`config.mk`:
```
export PLATFORM = asap7
export DESIGN_NAME = alien_fleet
export DESIGN_NICKNAME = d
export VERILOG_FILES = /design/src/rtl/space_invaders_pkg.sv /design/src/rtl/fleet_extent.sv /design/src/rtl/alien_fleet.sv
export SDC_FILE = /design/constraint.sdc
export NUM_CORES = 1
export LEC_CHECK = 0
export BUFFER_PORTS_ARGS = -buffer_cell BUFx2_ASAP7_75t_R
export CORE_ASPECT_RATIO = 0.75
export CORE_MARGIN = 1
export CORE_UTILIZATION = 35
export CORNER = BC
export CTS_BUF_LIST = BUFx16f_ASAP7_75t_R
export DETAILED_ROUTE_END_ITERATION = 16
export HOLD_SLACK_MARGIN = 8.0
export PLACE_DENSITY = 0.52
export SKIP_CTS_REPAIR_TIMING = 1
export SYNTH_ARGS = -nofsm -noshare
export SYNTH_HDL_FRONTEND = slang
export SYNTH_HIERARCHICAL = 1
export SYNTH_MINIMUM_KEEP_SIZE = 0
export SYNTH_SLANG_ARGS = --single-unit
```
`constraint.sdc`:
```
# times in ps, capacitances in fF
create_clock -name clk -period 531 [get_ports clk]
set_input_delay 106.2 -clock clk [delete_from_list [all_inputs] [get_ports clk]]
set_output_delay 106.2 -clock clk [all_outputs]
set_load 3 [all_outputs]
```
`src/rtl/space_invaders_pkg.sv`:
```
// Shared constants, colour codes and march-state encoding for the invader fleet.
package space_invaders_pkg;

  localparam int ROWS          = 4;
  localparam int COLS          = 8;
  localparam int CELLS         = ROWS * COLS;
  localparam int ROW_W         = 2;
  localparam int COL_W         = 3;
  localparam int IDX_W         = 5;
  localparam int CNT_W         = 6;

  localparam int ALIEN_W       = 40;
  localparam int ALIEN_H       = 20;
  localparam int H_PITCH       = 60;
  localparam int V_PITCH       = 35;
  localparam int START_X       = 40;
  localparam int START_Y       = 40;
  localparam int STEP_X        = 1;
  localparam int STEP_Y        = 10;
  localparam int SCREEN_WIDTH  = 640;
  localparam int SCREEN_HEIGHT = 480;
  localparam int INVADE_Y      = 400;

  localparam logic [2:0] BACKGROUND = 3'd0;
  localparam logic [2:0] LASER      = 3'd1;
  localparam logic [2:0] ALIEN      = 3'd2;

  typedef enum logic [2:0] {
    MOVE_RIGHT,
    MOVE_LEFT,
    STEP_DOWN,
    CLEARED,
    INVADED
  } march_state_t;

endpackage

```
`src/rtl/fleet_extent.sv`:
```
// Combinational extents of the live fleet: leftmost/rightmost live column and lowest live row.
module fleet_extent
  import space_invaders_pkg::*;
(
  input  logic [CELLS-1:0] alive,
  output logic [COL_W-1:0] minAliveCol,
  output logic [COL_W-1:0] maxAliveCol,
  output logic [ROW_W-1:0] maxAliveRow
);

  logic [COLS-1:0] col_alive;
  logic [ROWS-1:0] row_alive;

  genvar gi;
  generate
    for (gi = 0; gi < COLS; gi++) begin : g_col
      logic [ROWS-1:0] col_bits;
      for (genvar gr = 0; gr < ROWS; gr++) begin : g_bit
        assign col_bits[gr] = alive[gr*COLS + gi];
      end
      assign col_alive[gi] = |col_bits;
    end
    for (gi = 0; gi < ROWS; gi++) begin : g_row
      assign row_alive[gi] = |alive[gi*COLS +: COLS];
    end
  endgenerate

  // Priority scans; an empty fleet reports zero extents.
  always_comb begin
    minAliveCol = '0;
    maxAliveCol = '0;
    maxAliveRow = '0;
    for (int c = COLS - 1; c >= 0; c--) begin
      if (col_alive[c]) minAliveCol = COL_W'(c);
    end
    for (int c = 0; c < COLS; c++) begin
      if (col_alive[c]) maxAliveCol = COL_W'(c);
    end
    for (int r = 0; r < ROWS; r++) begin
      if (row_alive[r]) maxAliveRow = ROW_W'(r);
    end
  end

endmodule

```
`src/rtl/alien_fleet.sv`:
```
// Invader grid: alive bitmap, fleet march, laser collision scan and per-pixel alien colour.
module alien_fleet
  import space_invaders_pkg::*;
(
  input  logic       clk,
  input  logic       reset,
  input  logic       enable,
  input  logic [9:0] xLaser,
  input  logic [9:0] yLaser,
  input  logic [9:0] hPos,
  input  logic [9:0] vPos,
  output logic       killingAlien,
  output logic [2:0] colorAlien,
  output logic [5:0] aliveCount,
  output logic [9:0] fleetX,
  output logic [9:0] fleetY,
  output logic       fleetCleared,
  output logic       invaded
);

  march_state_t     state_q, state_d;
  logic             dir_left_q, dir_left_d;
  logic [9:0]       fleet_x_q, fleet_x_d;
  logic [9:0]       fleet_y_q, fleet_y_d;
  logic [CELLS-1:0] alive_q, alive_d;
  logic [CNT_W-1:0] alive_cnt_q, alive_cnt_d;
  logic [IDX_W-1:0] scan_idx_q, scan_idx_d;
  logic             hit_wait_q, hit_wait_d;
  logic             kill_q, kill_d;
  logic [2:0]       color_q, color_d;

  logic [CELLS-1:0] pix_in, laser_in;
  logic [COL_W-1:0] min_col, max_col;
  logic [ROW_W-1:0] max_row;
  logic [10:0]      right_edge, left_edge, bottom_edge;
  logic             terminal, scan_en, hit;

  fleet_extent u_extent (
    .alive       (alive_q),
    .minAliveCol (min_col),
    .maxAliveCol (max_col),
    .maxAliveRow (max_row)
  );

  // One box compare per cell for both the pixel and the laser; offsets are constants.
  genvar gi;
  generate
    for (gi = 0; gi < CELLS; gi++) begin : g_cell
      logic [10:0] x_lo, x_hi, y_lo, y_hi;
      assign x_lo = {1'b0, fleet_x_q} + 11'((gi % COLS) * H_PITCH);
      assign x_hi = x_lo + 11'(ALIEN_W - 1);
      assign y_lo = {1'b0, fleet_y_q} + 11'((gi / COLS) * V_PITCH);
      assign y_hi = y_lo + 11'(ALIEN_H - 1);
      assign pix_in[gi] = alive_q[gi] &&
                          ({1'b0, hPos} >= x_lo) && ({1'b0, hPos} <= x_hi) &&
                          ({1'b0, vPos} >= y_lo) && ({1'b0, vPos} <= y_hi);
      assign laser_in[gi] = ({1'b0, xLaser} >= x_lo) && ({1'b0, xLaser} <= x_hi) &&
                            ({1'b0, yLaser} >= y_lo) && ({1'b0, yLaser} <= y_hi);
    end
  endgenerate

  assign right_edge  = {1'b0, fleet_x_q} + 11'(max_col) * 11'(H_PITCH) + 11'(ALIEN_W - 1);
  assign left_edge   = {1'b0, fleet_x_q} + 11'(min_col) * 11'(H_PITCH);
  assign bottom_edge = {1'b0, fleet_y_q} + 11'(max_row) * 11'(V_PITCH) + 11'(ALIEN_H - 1);

  assign terminal = (state_q == CLEARED) || (state_q == INVADED);
  assign scan_en  = (yLaser != 10'd0) && !hit_wait_q && !terminal;
  assign hit      = scan_en && alive_q[scan_idx_q] && laser_in[scan_idx_q];

  // Collision scan, bitmap update and pixel colour.
  always_comb begin
    alive_d     = alive_q;
    alive_cnt_d = alive_cnt_q;
    scan_idx_d  = '0;
    hit_wait_d  = hit_wait_q;
    kill_d      = 1'b0;
    color_d     = (|pix_in) ? ALIEN : BACKGROUND;
    if (scan_en) begin
      if (hit) begin
        alive_d[scan_idx_q] = 1'b0;
        alive_cnt_d         = alive_cnt_q - CNT_W'(1);
        kill_d              = 1'b1;
        hit_wait_d          = 1'b1;
      end else if (scan_idx_q != IDX_W'(CELLS - 1)) begin
        scan_idx_d = scan_idx_q + IDX_W'(1);
      end
    end
    // A laser must vanish before it may score again.
    if (yLaser == 10'd0) hit_wait_d = 1'b0;
  end

  // March state machine; extents come from the pre-hit bitmap.
  always_comb begin
    state_d    = state_q;
    dir_left_d = dir_left_q;
    fleet_x_d  = fleet_x_q;
    fleet_y_d  = fleet_y_q;
    if (!terminal) begin
      if (hit && (alive_cnt_q == CNT_W'(1))) begin
        state_d = CLEARED;
      end else if (bottom_edge >= 11'(INVADE_Y)) begin
        state_d = INVADED;
      end else if (enable) begin
        case (state_q)
          MOVE_RIGHT: begin
            if (right_edge + 11'(STEP_X) <= 11'(SCREEN_WIDTH - 1)) begin
              fleet_x_d = fleet_x_q + 10'(STEP_X);
            end else begin
              state_d    = STEP_DOWN;
              dir_left_d = 1'b1;
            end
          end
          MOVE_LEFT: begin
            if (left_edge >= 11'(STEP_X)) begin
              fleet_x_d = fleet_x_q - 10'(STEP_X);
            end else begin
              state_d    = STEP_DOWN;
              dir_left_d = 1'b0;
            end
          end
          STEP_DOWN: begin
            fleet_y_d = fleet_y_q + 10'(STEP_Y);
            state_d   = dir_left_q ? MOVE_LEFT : MOVE_RIGHT;
          end
          default: state_d = state_q;
        endcase
      end
    end
  end

  // State register with synchronous reset to the starting formation.
  always_ff @(posedge clk) begin
    if (reset) begin
      state_q     <= MOVE_RIGHT;
      dir_left_q  <= 1'b0;
      fleet_x_q   <= 10'(START_X);
      fleet_y_q   <= 10'(START_Y);
      alive_q     <= '1;
      alive_cnt_q <= CNT_W'(CELLS);
      scan_idx_q  <= '0;
      hit_wait_q  <= 1'b0;
      kill_q      <= 1'b0;
      color_q     <= BACKGROUND;
    end else begin
      state_q     <= state_d;
      dir_left_q  <= dir_left_d;
      fleet_x_q   <= fleet_x_d;
      fleet_y_q   <= fleet_y_d;
      alive_q     <= alive_d;
      alive_cnt_q <= alive_cnt_d;
      scan_idx_q  <= scan_idx_d;
      hit_wait_q  <= hit_wait_d;
      kill_q      <= kill_d;
      color_q     <= color_d;
    end
  end

  assign killingAlien = kill_q;
  assign colorAlien   = color_q;
  assign aliveCount   = alive_cnt_q;
  assign fleetX       = fleet_x_q;
  assign fleetY       = fleet_y_q;
  assign fleetCleared = (state_q == CLEARED);
  assign invaded      = (state_q == INVADED);

endmodule

```
# After elaboration in Yosys (flattened, before gate mapping)
# Index checks and enable logic that the tools add are counted.
totals:
  reg_bits: 72
  input_bits: 43
  wordCells: 392
op_classes:
  add_sub_neg: 33
  multipliers: 3
  order_cmp: 53
  n_eq_ne: 12
  mux: 39
  n_bitwise: 7
  reduce_logical: 235
op_table:
  columns: ["op", "n"]
  rows:
  - ["less-or-equal comparator 10 x 11 -> 1 bit", 24]
  - ["greater-or-equal comparator 10 x 11 -> 1 bit", 20]
  - ["logical AND 1 bit", 206]
  - ["adder 11 x 6 -> 11 bit (second input constant)", 8]
  - ["two-way mux 3 bit", 17]
  - ["adder 11 x 5 -> 11 bit (second input constant)", 4]
  - ["greater-or-equal comparator 10 bit", 4]
  - ["OR reduction 4 bit", 9]
  - ["adder 10 x 6 -> 11 bit (second input constant)", 3]
  - ["adder 10 x 7 -> 11 bit (second input constant)", 3]
  - ["adder 10 x 9 -> 11 bit (second input constant)", 3]
  - ["AND 32 bit", 1]
  - ["NOT 32 bit", 1]
  - ["OR reduction 32 bit", 1]
  - ["OR reduction 8 bit", 3]
  - ["adder 10 x 8 -> 11 bit (second input constant)", 2]
  - ["adder 10 x 9 -> 11 bit", 2]
  - ["two-way mux 10 bit", 2]
  - ["one-hot mux 10 bit (2 select lines)", 1]
  - ["multiplier 3 x 4 -> 7 bit (second input constant)", 2]
  - ["AND reduction 7 bit", 2]
  - ["adder 10 x 5 -> 11 bit (second input constant)", 1]
  - ["adder 10 x 8 -> 11 bit", 1]
  - ["adder 11 x 1 -> 11 bit (second input constant)", 1]
  - ["36 further kinds", 61]

# Logic depth before layout (Yosys ltp)
depth:
  ltp_word: 18
  ltp_mapped: 23
  ltp_nobuf: 22

# By module
# Netlist, hierarchy kept.
modules_own_cells:
  columns: ["mod", "instances", "cells_each", "area_each_um2", "seq_area_each_um2"]
  rows:
  - ["alien_fleet", 1, 2105, 236.211, 20.120]
  - ["fleet_extent", 1, 42, 3.893, 0.000]

# Worst setup path before layout
# No wires, ideal clock.
synth_timing:
  path_kind: "register to register"
  from: "register fleet_x_q[4] (netlist: fleetX[4])"
  to: "register fleet_x_q[4] (netlist: fleetX[4])"
  setup_time_ps: 15.2
  arrival_time_ps: 518.0
  slack_ps: -2.2
  path_stages_with_launch: 24
  path_buffers: 7
  synth_period_minus_slack_ps: 533.2
  path_cell_list: "DFFHQNx1 BUFx3 BUFx3 BUFx2 BUFx2 BUFx2 OR4x1 AND5x1 INVx1 AO21x1 FAx1 XNOR2x2 AND2x2 AND3x1 OA21x2 AO21x1 AOI211x1 AO221x1 AO33x2 OR3x1 BUFx6f BUFx12f OAI21x1 AND3x2"
synth_between:
  elab_chain_len: 12
synth_lines:
  columns: ["item", "line", "source"]
  rows:
  - ["start, declared", "alien_fleet.sv:23", "logic [9:0] fleet_x_q, fleet_x_d;"]
  - ["start signal, assigned", "alien_fleet.sv:136", "fleet_x_q <= 10'(START_X);"]
  - ["start signal, assigned", "alien_fleet.sv:147", "fleet_x_q <= fleet_x_d;"]
  - ["adder 10 x 6 -> 11 bit, or another cell as far along", "alien_fleet.sv:50", "assign x_lo = {1'b0, fleet_x_q} + 11'((gi % COLS) * H_PITCH);"]
  - ["adder 11 x 6 -> 11 bit", "alien_fleet.sv:51", "assign x_hi = x_lo + 11'(ALIEN_W - 1);"]
  - ["less-or-equal comparator 10 x 11 -> 1 bit", "alien_fleet.sv:57", "assign laser_in[gi] = ({1'b0, xLaser} >= x_lo) && ({1'b0, xLaser} <= x_hi) &&"]
  - ["logical AND 1 bit (2 in series)", "alien_fleet.sv:57", null]
  - ["logical AND 1 bit", "alien_fleet.sv:58", "({1'b0, yLaser} >= y_lo) && ({1'b0, yLaser} <= y_hi);"]
  - ["binary-select mux 1 bit (select 5 bit)", "alien_fleet.sv:68", "assign hit = scan_en && alive_q[scan_idx_q] && laser_in[scan_idx_q];"]
  - ["two-way mux 1 bit (not written as such)", "alien_fleet.sv:68", null]
  - ["logical AND 1 bit", "alien_fleet.sv:68", null]
  - ["logical AND 1 bit", "alien_fleet.sv:99", "if (hit && (alive_cnt_q == CNT_W'(1))) begin"]
  - ["NOT 1 bit (no line)", null, null]
  - ["AND reduction 7 bit (no line)", null, null]
# Several ways; a longest one is shown, not always the timed one. The select of a mux whose other input is x is not followed.
# A chain may end at the register's enable or synchronous reset.

# Final worst setup path
layout_timing:
  from: "register alive_q[14]"
  to: "register fleet_y_q[6] (netlist: fleetY[6])"
layout_between:
  elab_chain_len: 10
layout_lines:
  columns: ["item", "line", "source"]
  rows:
  - ["start, declared", "alien_fleet.sv:25", "logic [CELLS-1:0] alive_q, alive_d;"]
  - ["start signal, assigned", "alien_fleet.sv:149", "alive_q <= alive_d;"]
  - ["OR reduction 8 bit", "fleet_extent.sv:24", "assign row_alive[gi] = |alive[gi*COLS +: COLS];"]
  - ["two-way mux 1 bit", "fleet_extent.sv:40", "if (row_alive[r]) maxAliveRow = ROW_W'(r);"]
  - ["two-way mux 2 bit (2 in series)", "fleet_extent.sv:40", null]
  - ["via max_row[0]", "alien_fleet.sv:34", "logic [ROW_W-1:0] max_row;"]
  - ["multiplier 2 x 6 -> 8 bit", "alien_fleet.sv:64", "assign bottom_edge = {1'b0, fleet_y_q} + 11'(max_row) * 11'(V_PITCH) + 11'(ALIEN_H - 1);"]
  - ["adder 10 x 8 -> 11 bit", "alien_fleet.sv:64", null]
  - ["adder 11 x 5 -> 11 bit", "alien_fleet.sv:64", null]
  - ["greater-or-equal comparator 11 x 9 -> 1 bit", "alien_fleet.sv:101", "end else if (bottom_edge >= 11'(INVADE_Y)) begin"]
  - ["NOT 1 bit (no line)", null, null]
  - ["AND reduction 5 bit (no line)", null, null]
  - ["end signal, assigned", "alien_fleet.sv:137", "fleet_y_q <= 10'(START_Y);"]
  - ["end signal, assigned", "alien_fleet.sv:148", "fleet_y_q <= fleet_y_d;"]
  - ["end, declared", "alien_fleet.sv:24", "logic [9:0] fleet_y_q, fleet_y_d;"]
# The timed path passes the listed nets, and every way through them passes these cells. The select of a mux whose other input is x is not followed.

==> reports/metrics.csv <==
metric,value,unit
status,completed,
vias,22050,
final_common_cell,AO21x1,
syn2layout_area_growth,3.389,%
fin_util,0.3670,
cp.required,561,ps
ff2ff_setup_slack,14,ps
cts_buffers,9,
drtPass1Iterations,4,
drive_gt1_frac,0.4691,
peakVddDrop,0.002966,V
critPathCapture,fleetY[6]$_SDFFE_PP0P_,
grt_max_degree,43,
min_path_type,flip-flop to flip-flop,
worstSetupStartpointType,flip-flop,
cts_max_path_buffers,2,
slew_violations,0,
max_stage_delay,45,ps
die_area,795.8,um2
chipHeight,24.68,um
fin_ws,13.86,ps
io_buffers,71,
worstPathArrival,547,ps
slew_headroom,0.6602,
finalPower,1.327,mW
layout_common_cells,"186 x AO21x1, 139 x XNOR2x2, 130 x INVx1",
h-tree-depth,3,
clk_pin_slew,9,ps
final_cells,2329,
yosys.cell_types.count,52,
die_x,32.24,um
period_needed,517.1,ps
endpoint_kind,flip-flop,
tns,0,ps
cts_root_buffer,BUFx16f,
ys.flop_type,DFFHQNx1,
ys_seq_area_frac,0.08380,
crit_start,alive_q[14]$_SDFFE_PP1P_,
skew,4.828,ps
maxClockFrequency,1934,MHz
critPathKind,flip-flop to flip-flop,
cp_cell_sequence,"INVx1, OR4x1, OR5x1, AO21x1, OA211x2, OR3x1, AO21x1, FAx1, INVx1, FAx1, AND2x2, AND3x1, OR3x1, AO21x1, AND2x2, OA222x2, OAI21x1, OR3x1, OR5x1, XNOR2x2, AND2x2",
pre_cts_ws,3.566,ps
fp-row-count,83,
worst_pin_slew,108.7,ps
overflow,0,
yosys_warnings,33,
setup_viol,0,
via_per_inst,9.469,
drtIter0Drc,673,
rr_endpoint,fleetY[6]$_SDFFE_PP0P_,
async_flop_share,0,
coreArea,676.5,um2
diodes,0,
reg2reg_depth,21,
cp_max_fo,6,
grt_pass1_wl,11300,um
rsz0062_at_grt,no,
p_leak,182.6,nW
crit_slowest_cell,DFFHQNx1,
hold_violations,0,
wire_per_inst,3.360,um
cts.sinks,69,
grt_pass1_vias,18330,
cts_tree,done,
cap_violations,0,
reg2reg_from,alive_q[14]$_SDFFE_PP1P_,
start_util,0.3549,
synth_area_leader_cell,XNOR2x2,
gp_congestion,0.6239,
netlist_area,240.1,um2
synthTopCellsByArea,"XNOR2x2 9.3%, DFFHQNx1 8.4%, AO21x1 6.8%",
synth_top_area_frac,0.09285,
grtUsageTotal,0.1130,
nNetsFinal,2167,
fin_crit_sh,0.9739,
routed_wl,7825,um
power.density,5344,nW/um2
synth_area_per_cell,0.1118,um2
clk_latency,42,ps
synthCells,2147,
antenna_left,0,
ios,75,
dpl.hpwl,6053,um
post-route-drc-count,0,
synth-seq-cells,69,
place_inst,2310,
per-layer routing:
metal,wire length [um],vias up,global-route usage
M1,-,7811,-
M7,0,-,0
M6,3,0,0
M5,74,4,0.008234
M3,3318,1671,0.1949
M4,1037,105,0.03907
M2,3392,12460,0.3109
sequential cells by signal, indices dropped and copies added, names as in the netlist:
signal	count
aliveCount	6
fleetX	10
hit_wait_q	1
scan_idx_q	5
alive_q	32
fleetY	9
colorAlien	1
killingAlien	1
state_q	3
dir_left_q	1
layout make-up:
| type | instances | area [um2] |
|---|---|---|
| clock inverters | 7 | 0.8311 |
| tie cells | 3 | 0.1312 |
| well taps | 208 | 6.065 |
| flip-flops and latches | 69 | 20.19 |
| inverters | 139 | 6.226 |
| clock buffers | 9 | 2.887 |
| multi-input cells | 1734 | 198.0 |
| fillers | 3382 | 428.2 |
| repair buffers | 160 | 13.95 |
cells by family after synthesis:
family	after synthesis	synth area share
AND/OR/NAND/NOR	736	0.2815
AO/OA/AOI/OAI	735	0.3772
buffers and inverters	343	0.09157
XOR/XNOR	159	0.1065
adder cells (fa/ha/maj)	104	0.05927
flip-flops	69	0.08380
other	1	0.0001822
worst min path at each step:
stage	slack (ps)	startpoint	cells after the start	endpoint
5_1_grt	40	alive_q[13]$_SDFFE_PP1P_	1	alive_q[13]$_SDFFE_PP1P_
2_1_floorplan	36	alive_q[25]$_SDFFE_PP1P_	1	alive_q[25]$_SDFFE_PP1P_
6_report	39	alive_q[13]$_SDFFE_PP1P_	1	alive_q[13]$_SDFFE_PP1P_
4_1_cts	38	alive_q[13]$_SDFFE_PP1P_	1	alive_q[13]$_SDFFE_PP1P_
3_3_place_gp	38	alive_q[13]$_SDFFE_PP1P_	1	alive_q[13]$_SDFFE_PP1P_
3_5_place_dp	38	alive_q[5]$_SDFFE_PP1P_	1	alive_q[5]$_SDFFE_PP1P_
cell usage after synthesis, types with 11 or more instances:
master,instances
INVx1,136
OR2x2,103
BUFx2,170
BUFx3,26
AO31x2,11
AO22x1,37
NAND2x1,126
AND3x1,96
DFFHQNx1,69
NOR2x1,64
AND2x2,114
OA22x2,28
OA211x2,98
AO221x1,41
AO222x2,11
AO32x1,26
OA21x2,114
OA222x2,15
AND4x1,29
OR4x1,56
AOI211x1,12
XOR2x2,15
MAJx2,96
AO21x1,186
OR3x1,107
AOI21x1,25
OAI21x1,52
AO211x2,15
OA31x2,20
XNOR2x2,139
through the flow:
step	hold WS, ps	area (um2)
6_report	38.54	248.2
5_1_grt	39.59	248.2
4_1_cts	38.39	247.9
3_5_place_dp	37.89	244.2
3_3_place_gp	37.62	244.2
2_1_floorplan	35.93	240.2
worst max-delay path, delay by kind of cell, from the launching register on:
family | cells | cell delay [ps]
AOI/OAI and AO/OA | 6 | 120
xor gates and xnor gates | 1 | 25
adders and majority gates | 2 | 45
buffers and inverters | 2 | 31
DFF | 1 | 45
and+or+nand+nor | 10 | 238
report_power, final:
group | switching (mW) | internal, mW | total (mW)
sequential | 0.0117 | 0.208 | 0.220
clock | 0.108 | 0.162 | 0.270
combinational | 0.431 | 0.406 | 0.837
total | 0.551 | 0.776 | 1.33
(Power assumes the default switching activity.)
